$ cat src/rtl/rnd_vec_chk_pkg.sv
`default_nettype none
// ============================================================================
// Module      : rnd_vec_chk_pkg
// Description : Shared DRAM-test constants and types. Holds the default
//               geometry of the additive lagged-Fibonacci pattern generator,
//               the read-back checker counter widths and the per-cycle
//               action decode shared by the checker.
// Revision    : 1.0 - initial release
// ============================================================================
package rnd_vec_chk_pkg;

    // Pattern generator / checker defaults
    localparam int DEF_DATA_WIDTH    = 16;
    localparam int DEF_LFSR_LENGTH   = 55;
    localparam int DEF_LFSR_FEEDBACK = 24;
    localparam int DEF_ERRCNT_WIDTH  = 16;

    // Other DRAM-test constants
    localparam int WORD_CNT_WIDTH    = 32;

    // One action per cycle; lower-priority requests are dropped, not queued.
    typedef enum logic [2:0] {
        ACT_IDLE      = 3'd0,
        ACT_SEED      = 3'd1,   // rising edge of init: force s[0][0]
        ACT_INIT_STEP = 3'd2,   // init held: advance generator
        ACT_RESTORE   = 3'd3,
        ACT_SAVE      = 3'd4,
        ACT_CHECK     = 3'd5
    } action_e;

    function automatic action_e decode_action(
        input logic init,
        input logic init_d,
        input logic restore,
        input logic save,
        input logic din_vld
    );
        if (init)         return init_d ? ACT_INIT_STEP : ACT_SEED;
        else if (restore) return ACT_RESTORE;
        else if (save)    return ACT_SAVE;
        else if (din_vld) return ACT_CHECK;
        else              return ACT_IDLE;
    endfunction

endpackage
`default_nettype wire

$ cat src/rtl/rnd_vec_chk_lfsr_add_step.sv
`default_nettype none
// ============================================================================
// Module      : lfsr_add_step
// Description : Combinational next state of the additive lagged-Fibonacci
//               generator. State is a flat vector, word i at
//               [i*DATA_WIDTH +: DATA_WIDTH]; word 0 is the head.
//               new head = s[L-1] + s[F-1], with its LSB forced to 1 while
//               every stored LSB is 0 (keeps the sequence out of the
//               all-even lock-up). Other words shift up by one.
//   state      in  LFSR_LENGTH*DATA_WIDTH  current generator state
//   next_state out LFSR_LENGTH*DATA_WIDTH  state after one step
//   DATA_WIDTH must be at least 2.
// Revision    : 1.0 - initial release
// ============================================================================
module lfsr_add_step
    import rnd_vec_chk_pkg::*;
#(
    parameter int DATA_WIDTH    = DEF_DATA_WIDTH,
    parameter int LFSR_LENGTH   = DEF_LFSR_LENGTH,
    parameter int LFSR_FEEDBACK = DEF_LFSR_FEEDBACK
) (
    input  logic [LFSR_LENGTH*DATA_WIDTH-1:0] state,
    output logic [LFSR_LENGTH*DATA_WIDTH-1:0] next_state
);
    logic [LFSR_LENGTH-1:0] w_lsbs;
    logic [DATA_WIDTH-1:0]  w_sum;
    logic [DATA_WIDTH-1:0]  w_head;

    genvar gi;
    generate
        for (gi = 0; gi < LFSR_LENGTH; gi++) begin : g_lsb
            assign w_lsbs[gi] = state[gi*DATA_WIDTH];
        end
    endgenerate

    assign w_sum  = state[(LFSR_LENGTH-1)*DATA_WIDTH +: DATA_WIDTH]
                  + state[(LFSR_FEEDBACK-1)*DATA_WIDTH +: DATA_WIDTH];
    assign w_head = {w_sum[DATA_WIDTH-1:1], (|w_lsbs) ? w_sum[0] : 1'b1};

    assign next_state = {state[(LFSR_LENGTH-1)*DATA_WIDTH-1:0], w_head};
endmodule
`default_nettype wire

$ cat config.mk
export PLATFORM = ihp-sg13g2
export DESIGN_NAME = lfsr_add_step
export DESIGN_NICKNAME = d
export VERILOG_FILES = /design/src/rtl/rnd_vec_chk_pkg.sv /design/src/rtl/rnd_vec_chk_lfsr_add_step.sv
export SDC_FILE = /design/constraint.sdc
export NUM_CORES = 1
export LEC_CHECK = 0
export BUFFER_PORTS_ARGS = -buffer_cell sg13g2_buf_2
export CAP_MARGIN = 20
export CORE_AREA = 20 20 579 582
export DETAILED_ROUTE_END_ITERATION = 7
export DIE_AREA = 0 0 599 602
export SLEW_MARGIN = 0
export SYNTH_ARGS = -nofsm -noshare
export SYNTH_HDL_FRONTEND = slang
export SYNTH_SLANG_ARGS = --single-unit
$ cat constraint.sdc
create_clock -name vclk -period 5.54
set_clock_uncertainty 0.15 [all_clocks]
set_input_delay 1.108 -clock vclk [all_inputs]
set_output_delay 1.108 -clock vclk [all_outputs]
set_load 0.01 [all_outputs]
Word level (Yosys, flattened, before mapping):

Index checks and enable logic that the tools add are counted.

* register bits: 0
* input bits: 880
* logic and storage cells: 3

* add/subtract/negate cells: 1
* muxes and demuxes: 1
* reduce and logical (&&, ||, !) cells: 1

Operators with widths (count)
* 55-bit OR reduction: 1
* 16-bit adder: 1
* 1-bit 2-to-1 mux: 1

Longest topological paths before layout:

Gate-level depths: netlist of the first run.

* word-level depth: 2
* gate-level depth with buffers: 9
* gate-level depth less buffers: 9

Worst setup path before layout of the first run:

OpenSTA, ideal clock, no wires.

* kind: input -> output
* start point: input state[864]
* end point: output next_state[13]
* data arrival time: 2.400 ns
* data required time: 4.282 ns
* path slack: 1.882 ns
* cell stages on the path: 9
* path through: nand3_1 > a221oi_1 > o21ai_1 > o21ai_1 > nor4_1 > nor3_2 > a21o_1 > o21ai_1 > xnor2_1

* longest elaborated chain between the ends: 1

Ends and longest elaborated chain
* start, declared: line rnd_vec_chk_lfsr_add_step.sv:22 `input logic [LFSR_LENGTH*DATA_WIDTH-1:0] state,`
* 16-bit adder: line rnd_vec_chk_lfsr_add_step.sv:37 `+ state[(LFSR_FEEDBACK-1)*DATA_WIDTH +: DATA_WIDTH];`
* end, declared: line rnd_vec_chk_lfsr_add_step.sv:23 `output logic [LFSR_LENGTH*DATA_WIDTH-1:0] next_state`

Every way passes these cells.

Worst setup path after layout of the first run:

Same ends and word-level chain as after synthesis.

==> reports/metrics.cfg, run 1 <==
[worst_setup_path]
cp.required_ns = 4.28
crit_type = in -> out
critical_path_arrival_ns = 3.25
crit_path_max_fanout = 6
worst_setup_path_start_kind = input pin
cp-end-kind = output port

[sta]
fmax_mhz = 222
finalMaxSlewViolations = 0
drv_fanout = 0
worstMarginPinSlew_ns = 0.509
holdWs_ns = 2.07
min_period_ns = 4.50
hold_viol_final = 0
setup_tns_ns = 0
fin_ws_ns = 1.04
rsz0062_at_grt = false
finalSetupViolCount = 0
period_share_pct = 81.3
relSlewSlack_pct = 79.7

[detailed_routing]
wire_per_inst_um = 929
antenna_left = 0
route.detailed.drc = 0
routed_wirelength_um = 303000
drtIter0Drc = 356
vias = 3475
first_pass_iters = 4
vias_per_cell = 10.7

[floorplan]
io_pins = 1760
initial_utilization_pct = 2.50
tapCellCount = 0
core_area_um2 = 310000
fp.dieH_um = 602
core.rowCount = 147
dieArea_um2 = 361000
die_x_um = 599

[global_routing]
overflow = 0
grt_pass1_vias = 3465
grt_pass1_wl_um = 313000
grt.total_usage_pct = 10.4
antenna_found_initial = 25
grt_max_degree = 9

[layout]
nFlopsAndLatches = 0
nets = 1196
drive_gt1_share_pct = 55.4
stdcell_count = 326
area_growth_pct = -59.9
multi_input_area_um2 = 1470
register_area_um2 = 0
fin_util_pct = 1.00
n_fill_cell = 24501
finalInstanceArea_um2 = 3120
clkbuf_count = 0

[logic_synthesis]
synthCells = 1007
synth.most_common_cell = buf_1
yosys.area.top_type = buf_1
synth_seq_area_share_pct = 0
synth_commonest_cells = buf_1, xnor2_1, nor4_1, nor2_1, o21ai_1
syn_area_per_cell_um2 = 7.72
ys_types = 26
yosys_warnings = 0
syn-cell-area_um2 = 7770
synth_top_area_share_pct = 80.7
ys_top_cells_by_area = buf_1, xnor2_1, nor4_1, o21ai_1, nor2_1
synth_nets = 1887

[cts]
cts_setup_buffers = 0
ctsResizeCount = 0
cts_hold_buf = 0

[power_and_ir_drop]
swShare_pct = 56.2
seqPwrFrac_pct = 0
pwr-share-clk_pct = 10.5
pwr-share-comb_pct = 89.5
p_int_mw = 0.0605
finalPower_mw = 0.182
max-vdd-ir-drop_mv = 0.268
p_leak_nw = 19100
pwr_density_cell_nw_per_um2 = 58.3
switchingPower_mw = 0.102

[place]
hpwl_um = 297000
placed_cell_area_um2 = 3050
place_congestion = 0.691
io_buffers = 170
placedCellCount = 314
dp_slack_ns = 0.852

[min_path]
worst_hold_path_type = in -> out

[run_status]
status = finished clean

[run]
maxCapViolations = 0

worst max-delay path, cell delays in order:
cell,delay (ns)
buf_2,0.16
nand3_1,0.18
a221oi_1,0.42
o21ai_1,0.22
o21ai_1,0.31
nor4_1,0.14
nor3_2,0.25
a21o_1,0.17
o21ai_1,0.06
xnor2_1,0.11
buf_2,0.09
final timing paths:
path  slack [ns]  startpoint              end  cells past startpoint
min         2.07  state[219]  next_state[235]                      0
max         1.04  state[864]   next_state[13]                     11
routing by layer:
metal / GRT usage, % / vias up / wire, um
Metal5: 0.224 / - / 2280
Metal4: 1.92 / 83 / 13500
Metal2: 22.1 / 2126 / 144000
Metal1: - / 884 / -
Metal3: 17.9 / 382 / 144000
power by group through the flow:
stage          sequential (mW)  combinational (mW)    clock [mW]
2_1_floorplan                0               0.247             0
3_3_place_gp                 0               0.169             0
3_5_place_dp                 0               0.169             0
4_1_cts                      0               0.169             0
5_1_grt                      0               0.180  0.0000000519
6_report                     0               0.163        0.0191
cells by family (layout without fill, tap and decap cells):
kind of cell | Yosys count | after routing | synth area share [%]
other | 0 | 12 | 0
and+or+nand+nor | 76 | 76 | 9.31
xor gates and xnor gates | 29 | 29 | 5.41
buffers and inverters | 871 | 178 | 81.1
muxes | 1 | 1 | 0.233
AOI/OAI and AO/OA | 30 | 30 | 3.90
cell usage in the layout (no fill, tap or decap), types with 4 or more instances in the layout:
master     count
nand2_1        7
xor2_1         5
xnor2_1       24
and2_1         4
nor2_1        15
inv_1          7
nor3_1        10
nand4_1        4
nor4_1        19
a21oi_1        8
buf_2        170
nand3_1        4
antennanp     12
o21ai_1       14
layout make-up:
class / instances / share of cell area, %
repair buffers: 171 / 49.7
multi-input cells: 136 / 47.0
diodes: 12 / 2.09
inverters: 7 / 1.22
Note: power is estimated with default switching activity, not from simulation.
==> run 2, diff against run 1 <==
CORE_AREA = 20 20 576 579   (was 20 20 579 582)
DIE_AREA = 0 0 596 599   (was 0 0 599 602)
clock period = 4.4 ns   (was 5.54 ns; I/O delays follow)
==> run 2 against run 1 <==
  * Clock-buffer cell count is the same
  * Non-clock buffer count grew 4
  * Combinational power grew 28%
  * Wire length shrank 2.9%
  * Cell area shrank 0.64%
  * Global-route usage shrank 0.23 points
  * Largest power group unchanged
==> reports/metrics.cfg, run 2 (synthesized netlist as in run 1, its figures left out) <==
[sta]
finalSetupViolCount = 0
relSlewSlack_pct = 80.1
finalMaxSlewViolations = 0
worstMarginPinSlew_ns = 0.500
min_period_ns = 4.03
hold_viol_final = 0
fmax_mhz = 248
drv_fanout = 0
setup_tns_ns = 0
rsz0062_at_grt = false
period_share_pct = 91.7
holdWs_ns = 1.61

[cts]
cts_hold_buf = 0
cts_setup_buffers = 0
ctsResizeCount = 0

[min_path]
hp-start = state[855]
worst_hold_path_type = in -> out

[detailed_routing]
route.detailed.drc = 0
routed_wirelength_um = 294000
antenna_left = 0
wire_per_inst_um = 916
drtIter0Drc = 422
vias_per_cell = 11.9
vias = 3811
first_pass_iters = 5

[global_routing]
grt_pass1_vias = 3569
grt_max_degree = 9
grt_pass1_wl_um = 304000
antenna_found_initial = 26
grt.total_usage_pct = 10.2
overflow = 0

[floorplan]
initial_utilization_pct = 2.52
dieArea_um2 = 357000
core_area_um2 = 309000
tapCellCount = 0
io_pins = 1760
die_x_um = 596
fp.dieH_um = 599
core.rowCount = 147

[worst_setup_path]
crit_slowest_cell = a221oi_1
crit_top_cell = o21ai_1
cp_cell_sequence = buf_2 > nand3_1 > a221oi_1 > buf_1 > o21ai_1 > o21ai_1 > nor4_1 > nor3_2 > a221oi_1 > o21ai_1 > buf_1 > xnor2_1 > buf_2
critical_path_arrival_ns = 3.00
cpPeakStageDelay_ns = 0.27
cp-end-kind = output port
startpoint = state[864]
crit_type = in -> out
crit_path_max_fanout = 4
worst_setup_path_start_kind = input pin
cp.required_ns = 3.37

[power_and_ir_drop]
pwr_density_cell_nw_per_um2 = 73.2
pwr-share-comb_pct = 91.6
switchingPower_mw = 0.131
max-vdd-ir-drop_mv = 0.375
seqPwrFrac_pct = 0
swShare_pct = 57.7
pwr-share-clk_pct = 8.4
p_int_mw = 0.0769
p_leak_nw = 19000

[layout]
register_area_um2 = 0
layout_commonest_cell = buf_2
finalInstanceArea_um2 = 3100
nFlopsAndLatches = 0
clkbuf_count = 0
drive_gt1_share_pct = 54.7
n_fill_cell = 24450
nets = 1200
area_growth_pct = -60.1
layout_common_cells = buf_2, xnor2_1, nor4_1, nor2_1, o21ai_1
fin_util_pct = 1.00

[run]
maxCapViolations = 0

[place]
placed_cell_area_um2 = 3080
place_congestion = 0.660
hpwl_um = 287000
io_buffers = 170

[run_status]
status = finished clean

==> run 2: cell types whose count changed in the layout (fill, tap and decap cells not counted), sizes merged <==
cell / before / now
antennanp: 12 / 3
buf: 171 / 175
==> run 2: worst max-delay path: cells and delay by family <==
| family | cells | cell delay, ns |
|---|---|---|
| AOI/OAI and AO/OA | 5 | 0.88 |
| buffers and inverters | 4 | 0.63 |
| and+or+nand+nor | 3 | 0.47 |
| xor gates and xnor gates | 1 | 0.13 |
==> run 2: metal layers <==
metal | wire (um) | global-route usage (%) | up-vias
Metal2 | 136000 | 21.1 | 2249
Metal3 | 142000 | 17.8 | 439
Metal5 | 4650 | 0.501 | -
Metal4 | 11400 | 1.65 | 238
Metal1 | - | - | 885
==> run 2: power groups by stage <==
stage               combinational [mW]  sequential [mW]     clock, mW
floorplan                        0.311                0             0
finish                           0.208                0        0.0190
detailed placement               0.218                0             0
global placement                 0.218                0             0
CTS                              0.219                0             0
global route                     0.232                0  0.0000000130
==> run 2: layout make-up <==
cell class	count	area [um^2]	share of cell area [%]
timing repair buffer	175	1580	50.9
antenna	3	16.3	0.527
inverter	7	38.1	1.23
multi-input combinational	136	1470	47.3
==> run 2: final timing paths <==
check / end / slack, ns / cells past startpoint
setup / recovery: next_state[15] / 0.37 / 13
hold / removal: next_state[871] / 1.61 / 0
==> run 2: stage by stage <==
step,power (mW),std cells,worst slack [ns]
3_5_place_dp,0.218,318,0.161
2_1_floorplan,0.311,1007,1.20
5_1_grt,0.232,321,0.00343
3_3_place_gp,0.218,318,0.133
6_report,0.227,321,0.366
4_1_cts,0.219,318,0.159
==> run 3, diff against run 2 <==
ABC_AREA = 1   (was not set)
CORE_AREA = 20 20 582 585   (was 20 20 576 579)
DIE_AREA = 0 0 602 605   (was 0 0 596 599)
==> run 3 against run 2 <==
  * Cell area down 8.8%
  * Wire length up 7.3%
  * Combinational power down 10%
  * Non-clock buffer count down 5
  * Global-route usage up 0.58 points
  * Critical path depth up 10
  * Die area up 2.0%
  * First-iteration DRC count down 22%
  * Core utilization down 0.10 points
  * Worst hold slack unchanged
  * Largest cell class unchanged
==> reports/metrics.cfg, run 3 <==
[run_status]
status = finished clean

[global_routing]
grt.total_usage_pct = 10.8
antenna_found_initial = 25
grt_pass1_wl_um = 325000
grt_max_degree = 4
grt_pass1_vias = 3284
overflow = 0

[run]
maxCapViolations = 0

[detailed_routing]
vias_per_cell = 10.2
route.detailed.drc = 0
vias = 3238
first_pass_iters = 4
wire_per_inst_um = 998
routed_wirelength_um = 315000
antenna_left = 0
drtIter0Drc = 329

[logic_synthesis]
yosys.area.top_type = buf_1
ys_types = 18
yosys_warnings = 0
syn_area_per_cell_um2 = 7.48
synth_seq_area_share_pct = 0
synthCells = 1008
synth_nets = 1888
synth.most_common_cell = buf_1
ys_top_cells_by_area = buf_1, nand2_1, nor4_1, nand2_2, xor2_1
synth_top_area_share_pct = 83.1
syn-cell-area_um2 = 7540
synth_commonest_cells = buf_1, nand2_1, inv_1, nor4_1, nand2_2

[place]
place_congestion = 0.673
placedCellCount = 314
placed_cell_area_um2 = 2820
hpwl_um = 312000
io_buffers = 170

[layout]
layout_commonest_cell = buf_2
register_area_um2 = 0
clkbuf_count = 0
area_growth_pct = -62.5
drive_gt1_share_pct = 58.3
nFlopsAndLatches = 0
n_fill_cell = 24831
layout_common_cells = buf_2, nand2_1, inv_1, nor4_1, nand2_2
nets = 1196
stdcell_count = 316
fin_util_pct = 0.900
finalInstanceArea_um2 = 2830

[worst_setup_path]
worst_setup_path_start_kind = input pin
cp.required_ns = 3.37
crit_type = in -> out
critical_path_arrival_ns = 2.59
cp-end-kind = output port
crit_path_max_fanout = 3

[floorplan]
io_pins = 1760
fp.dieH_um = 605
core_area_um2 = 314000
tapCellCount = 0
core.rowCount = 148
die_x_um = 602
dieArea_um2 = 364000
initial_utilization_pct = 2.40

[sta]
min_period_ns = 3.62
hold_viol_final = 0
setup_tns_ns = 0
worstMarginPinSlew_ns = 0.420
relSlewSlack_pct = 83.3
drv_fanout = 0
finalSetupViolCount = 0
rsz0062_at_grt = false
holdWs_ns = 1.61
fmax_mhz = 276
finalMaxSlewViolations = 0
period_share_pct = 82.2

[cts]
cts_hold_buf = 0
ctsResizeCount = 0
cts_setup_buffers = 0

[power_and_ir_drop]
p_leak_nw = 19400
pwr_density_cell_nw_per_um2 = 73.0
max-vdd-ir-drop_mv = 0.337

[min_path]
worst_hold_path_type = in -> out

[run 3: changes by cell type after synthesis, moves of 9 or more]
cell | before | now
o21ai_1 | 14 | 2
xnor2_1 | 24 | 4
nand2_2 | 0 | 12
inv_1 | 7 | 18
nor3_1 | 10 | 1
nand2_1 | 7 | 43
[run 3: per-layer routing]
layer   routed length, um  global-route usage [%]  up-vias
Metal1                  -                       -      806
Metal2             142000                    21.7     2048
Metal3             162000                    19.9      292
Metal4               8430                    1.19       92
Metal5               2910                   0.342        -
[run 3: stage by stage]
stage	setup WS [ns]	power, mW
finish	0.783	0.206
global route	0.460	0.204
CTS	0.696	0.194
detailed placement	0.702	0.193
global placement	0.666	0.193
floorplan	1.30	0.303
[run 3: final cells by class]
type / instances / area [um^2] / share of cell area [%]
multi-input combinational: 126 / 1180 / 41.6
antenna: 2 / 10.9 / 0.385
inverter: 18 / 98.0 / 3.47
timing repair buffer: 170 / 1540 / 54.6
[run 3: final timing paths]
| check | end | startpoint | depth (start not counted) | slack [ns] |
|---|---|---|---|---|
| hold / removal | next_state[188] | state[172] | 0 | 1.61 |
| setup / recovery | next_state[15] | state[368] | 23 | 0.78 |
[run 3: worst max-delay path: stages]
cell and delay [ns]:
buf_2 0.10, nand2_2 0.09, o21ai_1 0.20, nand2_1 0.10, nand2_2 0.09, nand2_2 0.06, nand2_2 0.05, nand2_2 0.05
nand2_2 0.04, nand2_2 0.07, nand2_1 0.05, nand3_1 0.09, nand2_1 0.07, nand3_1 0.10, nand2_1 0.08, nand3_1 0.09
nand2_2 0.05, nand2_1 0.06, nand2_2 0.04, nand2_1 0.05, nand2_1 0.04, nand2_1 0.04, buf_2 0.09
[run 3: kinds of logic after synthesis]
| kind of cell | after synthesis | synth area share (%) |
|---|---|---|
| AOI/OAI and AO/OA | 7 | 0.842 |
| xor gates and xnor gates | 13 | 2.50 |
| buffers and inverters | 882 | 84.4 |
| and+or+nand+nor | 106 | 12.2 |
[run 3: power breakdown]
| part | switching (mW) | internal, mW |
|---|---|---|
| clock | 0 | -0.000000000000602 |
| combinational | 0.120 | 0.0670 |
| sequential | 0 | 0 |
| total | 0.120 | 0.0670 |
